--- config.mk ---
export PLATFORM = ihp-sg13g2
export DESIGN_NAME = dequant_int8
export DESIGN_NICKNAME = d
export VERILOG_FILES = /design/src/rtl/dequant_pkg.sv /design/src/rtl/dequant_int8_byte_unpack.sv /design/src/rtl/dequant_int8.sv
export SDC_FILE = /design/constraint.sdc
export NUM_CORES = 1
export LEC_CHECK = 0
export BUFFER_PORTS_ARGS = -buffer_cell sg13g2_buf_2
export CAP_MARGIN = 20
export CELL_PAD_IN_SITES_DETAIL_PLACEMENT = 1
export CELL_PAD_IN_SITES_GLOBAL_PLACEMENT = 2
export CORE_ASPECT_RATIO = 1.25
export CORE_MARGIN = 18
export CORE_UTILIZATION = 43
export CTS_BUF_LIST = sg13g2_buf_16
export DETAILED_ROUTE_END_ITERATION = 7
export PLACE_DENSITY = 0.91
export RECOVER_POWER = 100
export SYNTH_ARGS = -nofsm -noshare
export SYNTH_HDL_FRONTEND = slang
export SYNTH_SLANG_ARGS = --single-unit
--- constraint.sdc ---
create_clock -name sclk -period 7.35 [get_ports sclk]
set_clock_uncertainty 0.1 [all_clocks]
set_input_delay 1.1025 -clock sclk [delete_from_list [all_inputs] [get_ports sclk]]
set_output_delay 1.1025 -clock sclk [all_outputs]
set_load 0.05 [all_outputs]
--- src/rtl/dequant_pkg.sv ---
// Shared widths and types for the int8 dequantizer.
// Optional feature macro: DEQUANT_ROUND_EN (round-half-up instead of floor).
package dequant_pkg;

  localparam int Q_W     = 8;
  localparam int MULT_W  = 15;
  localparam int SHIFT_W = 4;
  localparam int ACC_W   = 24;
  localparam int WORD_W  = 32;
  localparam int LANES   = 4;

  // Scaling parameters captured with each accepted word.
  typedef struct packed {
    logic [MULT_W-1:0]  mult;
    logic [SHIFT_W-1:0] shift;
    logic [Q_W-1:0]     zero_point;
  } qparams_t;

  // Index of the final valid lane for a byte count where 0 encodes 4.
  function automatic logic [1:0] last_lane_of(input logic [1:0] nbytes);
    return 2'(nbytes - 2'd1);
  endfunction

endpackage

--- src/rtl/dequant_int8_byte_unpack.sv ---
// Word register and lane sequencer: presents one byte per enabled cycle and
// raises in_ready so the next word can load on the edge the last lane leaves.
//
// Handshake: a word transfers on a clock edge where in_valid & in_ready are
// both high; in_valid must then hold the word stable until that edge.
module byte_unpack
  import dequant_pkg::*;
(
  input  logic              clk,
  input  logic              rst_n,
  input  logic              en,
  input  logic              in_valid,
  output logic              in_ready,
  input  logic [WORD_W-1:0] in_data,
  input  logic [1:0]        in_nbytes,
  input  logic              in_last,
  input  qparams_t          in_params,
  output logic              byte_valid,
  output logic [Q_W-1:0]    byte_data,
  output logic              byte_last,
  output qparams_t          byte_params
);

  logic [WORD_W-1:0] word;
  logic [1:0]        lane;
  logic [1:0]        last_lane;
  logic              word_last;
  logic              full;
  logic              rst_released;
  qparams_t          params;

  logic at_last_lane;
  logic accept;

  // Readiness: empty, or the final lane leaves on this edge.
  always_comb begin
    at_last_lane = (lane == last_lane);
    in_ready     = rst_released & en & (~full | at_last_lane);
    accept       = in_valid & in_ready;
  end

  // Hold in_ready low until the first edge after reset releases.
  always_ff @(posedge clk or negedge rst_n) begin
    if (!rst_n) rst_released <= 1'b0;
    else        rst_released <= 1'b1;
  end

  // Load a new word or step through the lanes of the current one.
  always_ff @(posedge clk or negedge rst_n) begin
    if (!rst_n) begin
      word      <= '0;
      lane      <= '0;
      last_lane <= '0;
      word_last <= 1'b0;
      full      <= 1'b0;
      params    <= '0;
    end else if (en) begin
      if (accept) begin
        word      <= in_data;
        lane      <= '0;
        last_lane <= last_lane_of(in_nbytes);
        word_last <= in_last;
        full      <= 1'b1;
        params    <= in_params;
      end else if (full) begin
        if (at_last_lane) full <= 1'b0;
        else              lane <= lane + 2'd1;
      end
    end
  end

  // Current lane presented to the arithmetic stages.
  always_comb begin
    byte_valid  = full;
    byte_data   = word[{lane, 3'b000} +: Q_W];
    byte_last   = word_last & at_last_lane;
    byte_params = params;
  end

endmodule

--- src/rtl/dequant_int8.sv ---
// Streaming int8 dequantizer: unpack bytes, subtract zero point, scale, shift.
// Optional feature macro: DEQUANT_ROUND_EN selects round-half-up; otherwise
// the shift truncates toward minus infinity. Latency is the same either way.
//
// Handshake: each side transfers on an edge where valid & ready are high;
// a raised valid holds its data stable until the transfer edge. The whole
// pipeline advances together on en = ~out_valid | out_ready.
module dequant_int8
  import dequant_pkg::*;
(
  input  logic               sclk,
  input  logic               s_rst_n,
  input  logic               in_valid,
  output logic               in_ready,
  input  logic [WORD_W-1:0]  in_data,
  input  logic [1:0]         in_nbytes,
  input  logic               in_last,
  input  logic [MULT_W-1:0]  mult,
  input  logic [SHIFT_W-1:0] shift,
  input  logic [Q_W-1:0]     zero_point,
  output logic               out_valid,
  input  logic               out_ready,
  output logic [ACC_W-1:0]   out_data,
  output logic               out_last
);

  logic     en;
  qparams_t in_params;
  logic     byte_valid;
  logic [Q_W-1:0] byte_data;
  logic     byte_last;
  qparams_t byte_params;

  // Stall-all enable and parameter bundling.
  always_comb begin
    en        = ~out_valid | out_ready;
    in_params = '{mult: mult, shift: shift, zero_point: zero_point};
  end

  byte_unpack u_unpack (
    .clk         (sclk),
    .rst_n       (s_rst_n),
    .en          (en),
    .in_valid    (in_valid),
    .in_ready    (in_ready),
    .in_data     (in_data),
    .in_nbytes   (in_nbytes),
    .in_last     (in_last),
    .in_params   (in_params),
    .byte_valid  (byte_valid),
    .byte_data   (byte_data),
    .byte_last   (byte_last),
    .byte_params (byte_params)
  );

  // Stage B arithmetic: 9-bit difference times unsigned multiplier.
  logic signed [8:0]  diff;
  logic signed [24:0] diff_x;
  logic signed [24:0] mult_x;
  logic signed [24:0] prod;

  always_comb begin
    diff   = $signed({1'b0, byte_data}) - $signed({1'b0, byte_params.zero_point});
    diff_x = {{16{diff[8]}}, diff};
    mult_x = $signed({10'b0, byte_params.mult});
    prod   = diff_x * mult_x;
  end

  logic                   b_valid;
  logic signed [ACC_W-1:0] b_prod;
  logic [SHIFT_W-1:0]     b_shift;
  logic                   b_last;

  // Stage B register: product plus the shift that belongs to it.
  always_ff @(posedge sclk or negedge s_rst_n) begin
    if (!s_rst_n) begin
      b_valid <= 1'b0;
      b_prod  <= '0;
      b_shift <= '0;
      b_last  <= 1'b0;
    end else if (en) begin
      b_valid <= byte_valid;
      if (byte_valid) begin
        b_prod  <= prod[ACC_W-1:0];
        b_shift <= byte_params.shift;
        b_last  <= byte_last;
      end
    end
  end

  // Stage C arithmetic: optional half-LSB bias, then arithmetic shift in 25 bits.
  logic signed [24:0] p_x;
  logic signed [24:0] shifted;
`ifdef DEQUANT_ROUND_EN
  logic signed [24:0] bias;
  logic signed [24:0] biased;
  always_comb begin
    p_x  = {b_prod[ACC_W-1], b_prod};
    bias = '0;
    if (b_shift != '0) bias = 25'sd1 <<< (b_shift - 4'd1);
    biased  = p_x + bias;
    shifted = biased >>> b_shift;
  end
`else
  always_comb begin
    p_x     = {b_prod[ACC_W-1], b_prod};
    shifted = p_x >>> b_shift;
  end
`endif

  // Stage C register: the output sample, held while downstream stalls.
  always_ff @(posedge sclk or negedge s_rst_n) begin
    if (!s_rst_n) begin
      out_valid <= 1'b0;
      out_data  <= '0;
      out_last  <= 1'b0;
    end else if (en) begin
      out_valid <= b_valid;
      if (b_valid) begin
        out_data <= shifted[ACC_W-1:0];
        out_last <= b_last;
      end
    end
  end

endmodule

**Word-level counts from Yosys, hierarchy flattened**

Cells that the tools add are included.

- Register bits: 122
- Bits of input ports: 66
- Logic and storage cells: 43

- Add/subtract/negate cells: 3
- $mul: 1
- Equal/unequal tests: 2
- Shift-type cells: 2
- Multiplexer cells: 6
- Bitwise logic cells: 8
- Reduce and logical (&&, ||, !) cells: 5

Operators by type and width:

| cell | count |
|---|---|
| 32-bit by 6-bit indexed part select with 8-bit output | 1 |
| 9-bit by 16-bit multiplier with 24-bit output | 1 |
| 24-bit by 4-bit >>> shifter with 24-bit output | 1 |
| 8-bit by 8-bit subtractor with 9-bit output | 1 |
| 2-bit 2-to-1 mux | 3 |
| 2-bit AND reduction | 3 |
| 1-bit AND | 4 |
| 1-bit 2-to-1 mux | 3 |
| 3-bit AND reduction | 1 |
| 2-bit by 1-bit adder with 2-bit output, second input constant | 1 |
| 2-bit == test | 1 |
| 2-bit inequality test, second input constant | 1 |
| 1-bit NOT | 2 |
| 1-bit bitwise OR | 2 |
| 2-bit nonzero test | 1 |
| 2-bit by 1-bit subtractor with 2-bit output, second input constant | 1 |

**Longest topological paths before layout**

Gate-level depths: netlist of the first run.

- Depth in word-level cells: 7
- Depth in mapped cells: 34
- Mapped depth without buffers: 24

**Hierarchy**

A second synthesis of the first run with hierarchy kept.

- Cells, all modules: 1947
- Area total of the unflattened synthesis: 25534.6 µm²

By module, submodules not included:

| module | instances | cells each | area an instance (µm²) | sequential area each (µm²) |
|---|---|---|---|---|
| dequant_int8 | 1 | 1781 | 20361.7 | 2743.4 |
| byte_unpack | 1 | 166 | 5172.9 | 3233.3 |

**Least setup slack after synthesis of the first run**

No wires, ideal clock.

- Kind: reg2reg
- Start point: register u_unpack.lane[0]
- End point: register b_prod[20]
- Arrival: 3.932 ns
- Data required time: 7.124 ns
- Slack: 3.192 ns
- Cell stages (with the launch flop): 33
- Path buffers: 8
- Period minus slack after synthesis: 4.158 ns
- Path through: dfrbpq_1 > buf_8 > buf_8 > mux4_1 > nor2b_1 > buf_2 > or2_1 > o21ai_1 > buf_4 > nand4_1 > buf_4 > a221oi_1 > buf_2 > buf_8 > a21oi_2 > nor3_2 > mux2_1 > xnor2_1 > xor2_1 > or3_1 > buf_1 > nand2_1 > xnor2_1 > nor3_1 > and3_1 > nor4_1 > nor4_1 > o21ai_1 > a21oi_1 > a21oi_2 > o21ai_1 > xor2_1 > o21ai_1

- Longest elaborated chain between the ends: 3

Ends and longest elaborated chain:

| element | RTL line | RTL |
|---|---|---|
| from (decl) | dequant_int8_byte_unpack.sv:25 | `logic [1:0] lane;` |
| from (signal assigned) | dequant_int8_byte_unpack.sv:67 | `else lane <= lane + 2'd1;` |
| 32-bit by 6-bit indexed part select with 8-bit output | dequant_int8_byte_unpack.sv:75 | `byte_data = word[{lane, 3'b000} +: Q_W];` |
| 8-bit by 8-bit subtractor with 9-bit output | dequant_int8.sv:63 | `diff = $signed({1'b0, byte_data}) - $signed({1'b0, byte_params.zero_point});` |
| 9-bit by 16-bit multiplier with 24-bit output | dequant_int8.sv:66 | `prod = diff_x * mult_x;` |
| to (signal assigned) | dequant_int8.sv:84 | `b_prod <= prod[ACC_W-1:0];` |
| to (decl) | dequant_int8.sv:70 | `logic signed [ACC_W-1:0] b_prod;` |

Every way passes these cells.
A chain may end at the register's enable or synchronous reset.

**Worst setup path in the final report of the first run**

- Start point: register u_unpack.lane[0]
- End point: register b_prod[21]

Same word-level chain as after synthesis.

==> results of run 1 <==
==> worst reg2reg max path: cells and delay by family (launching register included) <==
family | cells | stage delay [ns]
and+or+nand+nor | 9 | 1.45
xor gates and xnor gates | 6 | 0.99
AOI/OAI and AO/OA | 8 | 1.80
DFF | 1 | 0.26
muxes | 1 | 0.34
buffers and inverters | 4 | 1.04
==> flip-flops by register name (all words and copies together) (netlist names) <==
signal / cells
u_unpack.word: 32
u_unpack.byte_params: 27
b_prod: 24
out_data: 24
b_shift: 4
u_unpack.lane: 2
u_unpack.last_lane: 2
b_last: 1
b_valid: 1
out_last: 1
out_valid: 1
u_unpack.byte_valid: 1
u_unpack.rst_released: 1
u_unpack.word_last: 1
==> layer usage <==
layer | routed length [µm] | vias to the layer above | track usage [%]
Metal1 | - | 6187 | -
Metal2 | 32400 | 5787 | 27.5
Metal3 | 19900 | 298 | 12.9
Metal4 | 2590 | 6 | 0.462
Metal5 | 37 | - | 0
==> layout make-up <==
cell class	count	area share [%]
timing repair buffer	210	6.39
clock inverter	6	0.127
inverter	38	0.806
clock buffer	49	8.66
sequential	122	23.3
tie	1	0.0283
multi-input combinational	1420	60.7
==> cell families (layout without fill, tap and decap cells) <==
logic type | Yosys count | count (layout) | share of synthesized area (%)
xor gates and xnor gates | 238 | 238 | 14.8
AOI/OAI and AO/OA | 374 | 374 | 15.9
muxes | 143 | 143 | 12.2
and+or+nand+nor | 665 | 665 | 24.1
other | 1 | 1 | 0.0312
DFF | 122 | 122 | 25.7
buffers and inverters | 212 | 303 | 7.22
==> final timing paths <==
check,from,endpoint,cells after the start
setup / recovery,u_unpack.lane[0]$_DFFE_PN0P_,b_prod[21]$_DFFE_PN0P_,28
hold reg to reg,out_data[16]$_DFFE_PN0P_,out_data[16]$_DFFE_PN0P_,2
hold / removal,out_data[16]$_DFFE_PN0P_,out_data[16]$_DFFE_PN0P_,2
max in group asynchronous,s_rst_n,b_shift[3]$_DFFE_PN0P_,6
setup reg to reg,u_unpack.lane[0]$_DFFE_PN0P_,b_prod[21]$_DFFE_PN0P_,28
min in group asynchronous,s_rst_n,u_unpack.word[30]$_DFFE_PN0P_,1
==> cell usage after synthesis (15+ instances only) <==
cell	number	share of area, %
nand2_1	259	8.1
a21oi_1	118	4.6
nor2_1	117	3.6
dfrbpq_1	122	26
xor2_1	72	4.5
a221oi_1	23	1.4
a21o_1	41	2.2
xnor2_1	166	10
inv_1	38	0.89
buf_1	134	4.2
o21ai_1	174	6.8
nor3_1	28	1.1
mux2_1	131	10
or2_1	43	1.7
nand3_1	42	1.6
and2_1	51	2.0
nand2b_1	39	1.5
nor2b_1	15	0.58
a22oi_1	15	0.70
buf_2	23	0.90
and3_1	15	0.82
==> stage by stage <==
| step | setup WS, ns | hold WS, ns | utilization (%) | cells | instance area, µm² |
|---|---|---|---|---|---|
| floorplan | 3.19 | 0.170 | - | 1755 | 23300 |
| global placement | 1.76 | 0.170 | 44.0 | 1791 | 23500 |
| detailed placement | 1.48 | 0.175 | 44.0 | 1791 | 23500 |
| CTS | 1.38 | 0.180 | 48.2 | 1846 | 25800 |
| global route | 0.721 | 0.188 | 48.0 | 1846 | 25700 |
| finish | 1.25 | 0.178 | 48.0 | 1846 | 25700 |
==> results_dict.tcl, run 1 <==
set metrics [dict create \
    clk_latency_ns 0.29 \
    worst_pin_slew_ns 0.550 \
    drc 0 \
    cts-htree-levels 5 \
    r2r_slack_ns 1.25 \
    critPathMaxStageDelay_ns 0.49 \
    cts_setup_buffers 0 \
    yosys_register_bits 122 \
    die_w_um 244 \
    dr.pass1.iters 7 \
    cts_buffers 49 \
    clkSinkCount 122 \
    pin_count 93 \
    rsz0062_at_grt "no" \
    critPathTopFamily "compound AO/OA/AOI/OAI gates" \
    area_growth_pct 10.2 \
    worstHoldPathType "flop to flop" \
    criticalPathCategory "flop to flop" \
    cts_max_path_buffers 3 \
    dp_hpwl_mm 43.6 \
    rows 68 \
    syn_avg_cell_area_um2 13.3 \
    cp.arrival_ns 6.16 \
    synth_flop_cell "dfrbpq_1" \
    hold_viol_final 0 \
    drtIter0Drc 871 \
    antenna_cells 0 \
    postCtsHoldBufs 0 \
    multi_input_area_um2 15600 \
    critPathLaunchType "flop" \
    cts-root-buf "buf_16" \
    setup_viol 0 \
    violations "fanout limit" \
    finalCriticalPeriod_ns 6.10 \
    cp_slowest_cell "a221oi_1" \
    nNetsFinal 1908 \
    wl_per_cell_um 29.8 \
    fmax_ghz 0.164 \
    core_area_um2 53400 \
    mostFrequentLayoutCell "nand2_1" \
    grt_pass1_vias 12200 \
    drt_wl_total_mm 55.0 \
    final_cell_mix "nand2_1 (259), o21ai_1 (174), xnor2_1 (166), buf_1 (147), mux2_1 (131)" \
    setup_tns_ns 0 \
    drv_fanout 1 \
    ys_types 36 \
    die_area_um2 72300 \
    grt_use_total_pct 9.88 \
    drive_above_1_share_pct 6.39 \
    grt_pass1_wl_mm 84.9 \
    viasPerCell 6.65 \
    gp_congestion 0.512 \
    seq_area_um2 5980 \
    synth_cells 1755 \
    via_count 12300 \
    taps 0 \
    yosys_warnings 1 \
    maxCapViolations 0 \
    path_buf_inv 4 \
    detail-route-antenna-nets 0 \
    cts_tree "done" \
    grt_overflow 0 \
    postCtsResizedCells 0 \
    start_util_pct 43.6 \
    chipHeight_um 296 \
    synth_nets 1821 \
    ys_seq_area_share_pct 25.7 \
    path_max_fanout 8 \
    clk_pin_slew_ns 0.02 \
    worst_setup_path_end_kind "flop" \
    maxSlewHeadroom_pct 78.1 \
    slew_violations 0 \
    outcome "complete, but fails checks" \
    grt_max_degree 17 \
    synth_area_um2 23300 \
    port_buffers 92 \
    fillers 3802 \
    antenna_found_initial 0 \
    required_ns 7.41 \
    finalCritPeriodShare_pct 83.0 \
]
Power of run 1 is not shown: default switching activity piles up to over one toggle a cycle in this logic, so the estimate is an artifact.
==> inputs of run 2 (changes only) <==
Settings changed: ABC_AREA set to 1, CORE_UTILIZATION 43 to 35, PLACE_DENSITY 0.91 to 0.82.
Clock period 7.35 ns to 4.9 ns, I/O delays scaled along.
==> run 2 against run 1 <==
Against the previous run: the flow still finishes with violations (fanout limit); die area grew 5.2%; clock-buffer cell count is the same; global-route usage shrank 2.4 points; hold slack gained 0.014 ns; design area shrank 10%; synthesized area shrank 14%; critical endpoint unchanged.
==> results_dict.tcl, run 2 <==
set metrics [dict create \
    gp_congestion 0.483 \
    dr.pass1.iters 4 \
    antenna_found_initial 0 \
    synth_flop_cell "dfrbpq_1" \
    start_util_pct 35.5 \
    cts_buffers 49 \
    cts_tree "done" \
    port_buffers 92 \
    core_area_um2 56600 \
    rsz0062_at_grt "no" \
    worst_setup_path_end_kind "flop" \
    cp.arrival_ns 4.46 \
    finalCritPeriodShare_pct 89.8 \
    path_max_fanout 8 \
    drive_above_1_share_pct 11.9 \
    grt_max_degree 17 \
    grt_pass1_vias 10900 \
    synthTopCellsByArea "dfrbpq_1 (30%), nand2_1 (8.3%), xor2_1 (8.2%)" \
    nNetsFinal 1828 \
    finalCriticalPeriod_ns 4.40 \
    synth_area_leader_cell "dfrbpq_1" \
    fmax_ghz 0.227 \
    fillers 4203 \
    seq_area_um2 5980 \
    required_ns 4.96 \
    drt_wl_total_mm 43.5 \
    taps 0 \
    synth_area_um2 20100 \
    final_cell_mix "nand2_1 (234), nor2_1 (205), a21oi_1 (164), inv_1 (146), dfrbpq_1 (122)" \
    antenna_cells 0 \
    syn_avg_cell_area_um2 12.6 \
    holdPathEnd "out_data[20]$_DFFE_PN0P_" \
    slew_violations 0 \
    drc 0 \
    grt_pass1_wl_mm 68.8 \
    hold_depth 2 \
    ys_seq_area_share_pct 29.7 \
    outcome "complete, but fails checks" \
    cp_common_cell "nand2_2" \
    synth_cells 1598 \
    r2r_slack_ns 0.50 \
    maxCapViolations 0 \
    clk_pin_slew_ns 0.02 \
    yosysTopAreaCellShare_pct 29.7 \
    dp_hpwl_mm 35.9 \
    chipHeight_um 304 \
    ys_types 36 \
    area_growth_pct 14.6 \
    detail-route-antenna-nets 0 \
    criticalPathCategory "flop to flop" \
    hold_viol_final 0 \
    grt_overflow 0 \
    postCtsHoldBufs 0 \
    reg2reg_from "u_unpack.lane[0]$_DFFE_PN0P_" \
    yosys_register_bits 122 \
    synth_nets 1664 \
    pin_count 93 \
    synth.most_common_cell "nand2_1" \
    setup_tns_ns 0 \
    wl_per_cell_um 24.6 \
    maxSlewHeadroom_pct 84.6 \
    yosys_warnings 1 \
    drv_fanout 1 \
    cts_max_path_buffers 3 \
    r2r_end "b_prod[21]$_DFFE_PN0P_" \
    die_area_um2 76100 \
    hp-start "out_data[20]$_DFFE_PN0P_" \
    critPathLaunchType "flop" \
    die_w_um 250 \
    via_count 10400 \
    reg2reg_depth 42 \
    worstHoldPathType "flop to flop" \
    regMostFlops "u_unpack.word" \
    mostFrequentLayoutCell "nand2_1" \
    drtIter0Drc 389 \
    multi_input_area_um2 12400 \
    cp_slowest_cell "dfrbpq_1" \
    grt_use_total_pct 7.53 \
    rows 70 \
    viasPerCell 5.86 \
    setup_viol 0 \
    worst_pin_slew_ns 0.387 \
    largest_register_ffs 32 \
    critPathMaxStageDelay_ns 0.22 \
    clk_latency_ns 0.29 \
    cts-root-buf "buf_16" \
    violations "fanout limit" \
    synth_common_cells "nand2_1 (230), nor2_1 (204), a21oi_1 (164), inv_1 (140), dfrbpq_1 (122)" \
    cts-htree-levels 5 \
    clkSinkCount 122 \
]
-- run 2: what timing repair did --
item	CTS	global route
setup endpoints to repair	0	9
setup buffers	0	11
gates resized for setup	0	4
-- run 2: worst max path at each step --
stage	to	depth (start not counted)	startpoint	slack, ns
5_1_grt	b_prod[22]$_DFFE_PN0P_	40	u_unpack.lane[0]$_DFFE_PN0P_	0.005
4_1_cts	b_prod[20]$_DFFE_PN0P_	37	u_unpack.lane[0]$_DFFE_PN0P_	0.26
6_report	b_prod[21]$_DFFE_PN0P_	42	u_unpack.lane[0]$_DFFE_PN0P_	0.50
3_3_place_gp	b_prod[20]$_DFFE_PN0P_	35	u_unpack.lane[0]$_DFFE_PN0P_	0.50
2_1_floorplan	b_prod[21]$_DFFE_PN0P_	43	u_unpack.lane[0]$_DFFE_PN0P_	1.21
3_5_place_dp	b_prod[20]$_DFFE_PN0P_	36	u_unpack.lane[0]$_DFFE_PN0P_	0.34
-- run 2: cell families (layout without fill, tap and decap cells) --
logic type      Yosys count  in the layout  synth area share (%)
compound gates          283            283                  13.6
xor+xnor                214            214                  15.5
buf+inv                 225            393                  8.34
flops                   122            122                  29.7
mux                      41             41                  3.70
other cells               1              1                0.0361
simple gates            712            712                  29.1
-- run 2: stage by stage --
step	setup slack [ns]	cell area [µm²]	std cells	hold WS (ns)	utilization, %
after global routing	0.00463	23000	1766	0.205	40.6
after floorplan	1.21	20100	1598	0.168	-
final	0.500	23000	1766	0.192	40.6
after CTS	0.264	23000	1755	0.195	40.6
after detailed placement	0.344	20800	1700	0.185	36.6
after global placement	0.498	20800	1700	0.182	36.6
-- run 2: critical path, delay by kind of cell, from the launching register on --
| kind | cells | cell delay [ns] |
|---|---|---|
| simple gates | 28 | 1.90 |
| xor+xnor | 8 | 1.30 |
| buf+inv | 4 | 0.47 |
| compound gates | 2 | 0.29 |
| flops | 1 | 0.22 |
-- run 2: cell type report --
type	instances	area share, %
tie cells	1	0.0315
flip-flops and latches	122	26.0
clock buffers	49	9.65
multi-input cells	1250	53.9
clock inverters	6	0.142
repair buffers	190	6.60
inverters	148	3.69
-- run 2: routing by layer --
layer	part of all wire, %	routed length, µm	global-route usage, %
Metal2	57	24600	19.0
Metal3	42	18100	11.6
Metal4	1.9	835	0.145
Metal5	0	0	0
Power of run 2 is left out for the same reason.
==> inputs of run 3 (changes only) <==
Settings changed: PLACE_DENSITY 0.82 to unset, PLACE_DENSITY_LB_ADDON set to 0.12.
==> run 3 against run 2 <==
Against the previous run: the run still ends with fanout limit unresolved; via count decreased by 2.4%; hold slack about the same; final cell count decreased by 0.51%; critical endpoint unchanged; critical path depth unchanged; maximum frequency decreased by 0.43%; register-to-register slack got worse by 0.02 ns; routed wire length increased by 3.5%; clock-buffer cell count unchanged; first-iteration DRC count increased by 15%; die area unchanged; non-clock buffer count decreased by 9; core utilization decreased by 0.13 points.
==> results_dict.tcl, run 3 (synthesized netlist as in run 2, its figures left out) <==
set metrics [dict create \
    outcome "complete, but fails checks" \
    violations "fanout limit" \
    mostFrequentLayoutCell "nand2_1" \
    design_area_um2 23000 \
    required_ns 4.97 \
    drtIter0Drc 446 \
    reg2reg_from "u_unpack.lane[0]$_DFFE_PN0P_" \
    grt_use_total_pct 7.93 \
    seq_area_um2 5980 \
    finalCritPeriodShare_pct 90.2 \
    clk_latency_ns 0.29 \
    r2r_slack_ns 0.48 \
    start_util_pct 35.5 \
    maxCapViolations 0 \
    grt_pass1_vias 11000 \
    dpl.cell_count 1698 \
    nNetsFinal 1819 \
    via_count 10100 \
    criticalPathCategory "flop to flop" \
    finalCriticalPeriod_ns 4.42 \
    cts_tree "done" \
    clkSinkCount 122 \
    hp-start "u_unpack.word[19]$_DFFE_PN0P_" \
    busiest_layer "Metal2" \
    regMostFlops "u_unpack.word" \
    worst_setup_path_end_kind "flop" \
    pin_count 93 \
    hold_viol_final 0 \
    cp_slowest_cell "xor2_1" \
    final_cell_mix "nand2_1 (232), nor2_1 (204), a21oi_1 (164), inv_1 (147), dfrbpq_1 (122)" \
    fillers 4164 \
    viasPerCell 5.75 \
    fmax_ghz 0.226 \
    gp_congestion 0.495 \
    largest_register_ffs 32 \
    antenna_cells 0 \
    core_area_um2 56600 \
    use_metal3_pct 12.1 \
    grt_max_degree 17 \
    drive_above_1_share_pct 12.2 \
    dp_hpwl_mm 37.6 \
    worst_pin_slew_ns 0.419 \
    postCtsHoldBufs 0 \
    grt_use_metal2_pct 20.3 \
    clk_pin_slew_ns 0.02 \
    worstHoldPathType "flop to flop" \
    cts-htree-levels 5 \
    final_cells 1757 \
    drv_fanout 1 \
    port_buffers 92 \
    drc 0 \
    reg2reg_depth 42 \
    antenna_found_initial 0 \
    wl_per_cell_um 25.6 \
    area_growth_pct 14.2 \
    dr.pass1.iters 4 \
    use_metal4_pct 0.0615 \
    cts_buffers 49 \
    drt_wl_total_mm 45.1 \
    detail-route-antenna-nets 0 \
    critPathMaxStageDelay_ns 0.25 \
    postPlaceCellArea_um2 20700 \
    slew_violations 0 \
    rsz0062_at_grt "no" \
    setup_tns_ns 0 \
    taps 0 \
    setup_viol 0 \
    maxSlewHeadroom_pct 83.3 \
    cp_common_cell "nand2_2" \
    grt_pass1_wl_mm 71.3 \
    path_max_fanout 8 \
    chipHeight_um 304 \
    holdPathEnd "u_unpack.word[19]$_DFFE_PN0P_" \
    cts-root-buf "buf_16" \
    critPathLaunchType "flop" \
    r2r_end "b_prod[21]$_DFFE_PN0P_" \
    rows 70 \
    multi_input_area_um2 12400 \
    hold_depth 2 \
    cp.arrival_ns 4.49 \
    cts_max_path_buffers 3 \
    die_area_um2 76100 \
    die_w_um 250 \
    grt_overflow 0 \
]
==> run 3: changes by cell type in the layout (fill, tap and decap cells not counted) <==
cell / delta
inv_4: -1
nor2_2: +1
nand2_2: +2
nand2_1: -2
inv_1: +1
buf_1: -10
buf_2: +2
nor2_1: -1
buf_8: -1
==> run 3: critical path, delay by kind of cell, from the launching register on <==
| family | cells | cell delay [ns] |
|---|---|---|
| AOI/OAI and AO/OA | 3 | 0.28 |
| xor gates and xnor gates | 8 | 1.35 |
| and+or+nand+nor | 28 | 1.86 |
| DFF | 1 | 0.22 |
| buffers and inverters | 3 | 0.48 |
==> run 3: worst max path at each step <==
stage | end | slack (ns) | cells past startpoint | startpoint
2_1_floorplan | b_prod[21]$_DFFE_PN0P_ | 1.21 | 43 | u_unpack.lane[0]$_DFFE_PN0P_
3_3_place_gp | b_prod[20]$_DFFE_PN0P_ | 0.52 | 41 | u_unpack.lane[0]$_DFFE_PN0P_
3_5_place_dp | b_prod[20]$_DFFE_PN0P_ | 0.46 | 39 | u_unpack.lane[0]$_DFFE_PN0P_
4_1_cts | b_prod[20]$_DFFE_PN0P_ | 0.43 | 39 | u_unpack.lane[0]$_DFFE_PN0P_
5_1_grt | b_prod[20]$_DFFE_PN0P_ | 0.02 | 47 | u_unpack.lane[0]$_DFFE_PN0P_
6_report | b_prod[21]$_DFFE_PN0P_ | 0.48 | 42 | u_unpack.lane[0]$_DFFE_PN0P_
==> run 3: cell type report <==
cell class	count	share of cell area (%)
clock buffers	49	9.68
clock inverters	6	0.142
inverters	148	3.68
multi-input cells	1250	54.2
flip-flops and latches	122	26.0
tie cells	1	0.0316
repair buffers	181	6.28
==> run 3: layer usage <==
metal / wire [µm] / part of all wire, %
Metal3: 18500 / 41
Metal5: 7 / 0.016
Metal4: 701 / 1.6
Metal2: 25800 / 57
==> run 3: stage by stage <==
stage	utilization, %	hold WS [ns]	setup slack [ns]
2_1_floorplan	-	0.168	1.21
3_3_place_gp	36.6	0.182	0.518
3_5_place_dp	36.6	0.188	0.463
4_1_cts	40.6	0.198	0.431
5_1_grt	40.5	0.214	0.0169
6_report	40.5	0.192	0.481
==> run 3: what timing repair did <==
action | in CTS | in global routing
hold endpoints to repair | 0 | 0
setup endpoints to repair | 0 | 3
resized for setup | 0 | 3
setup buffers | 0 | 4
Power of run 3 is left out for the same reason.
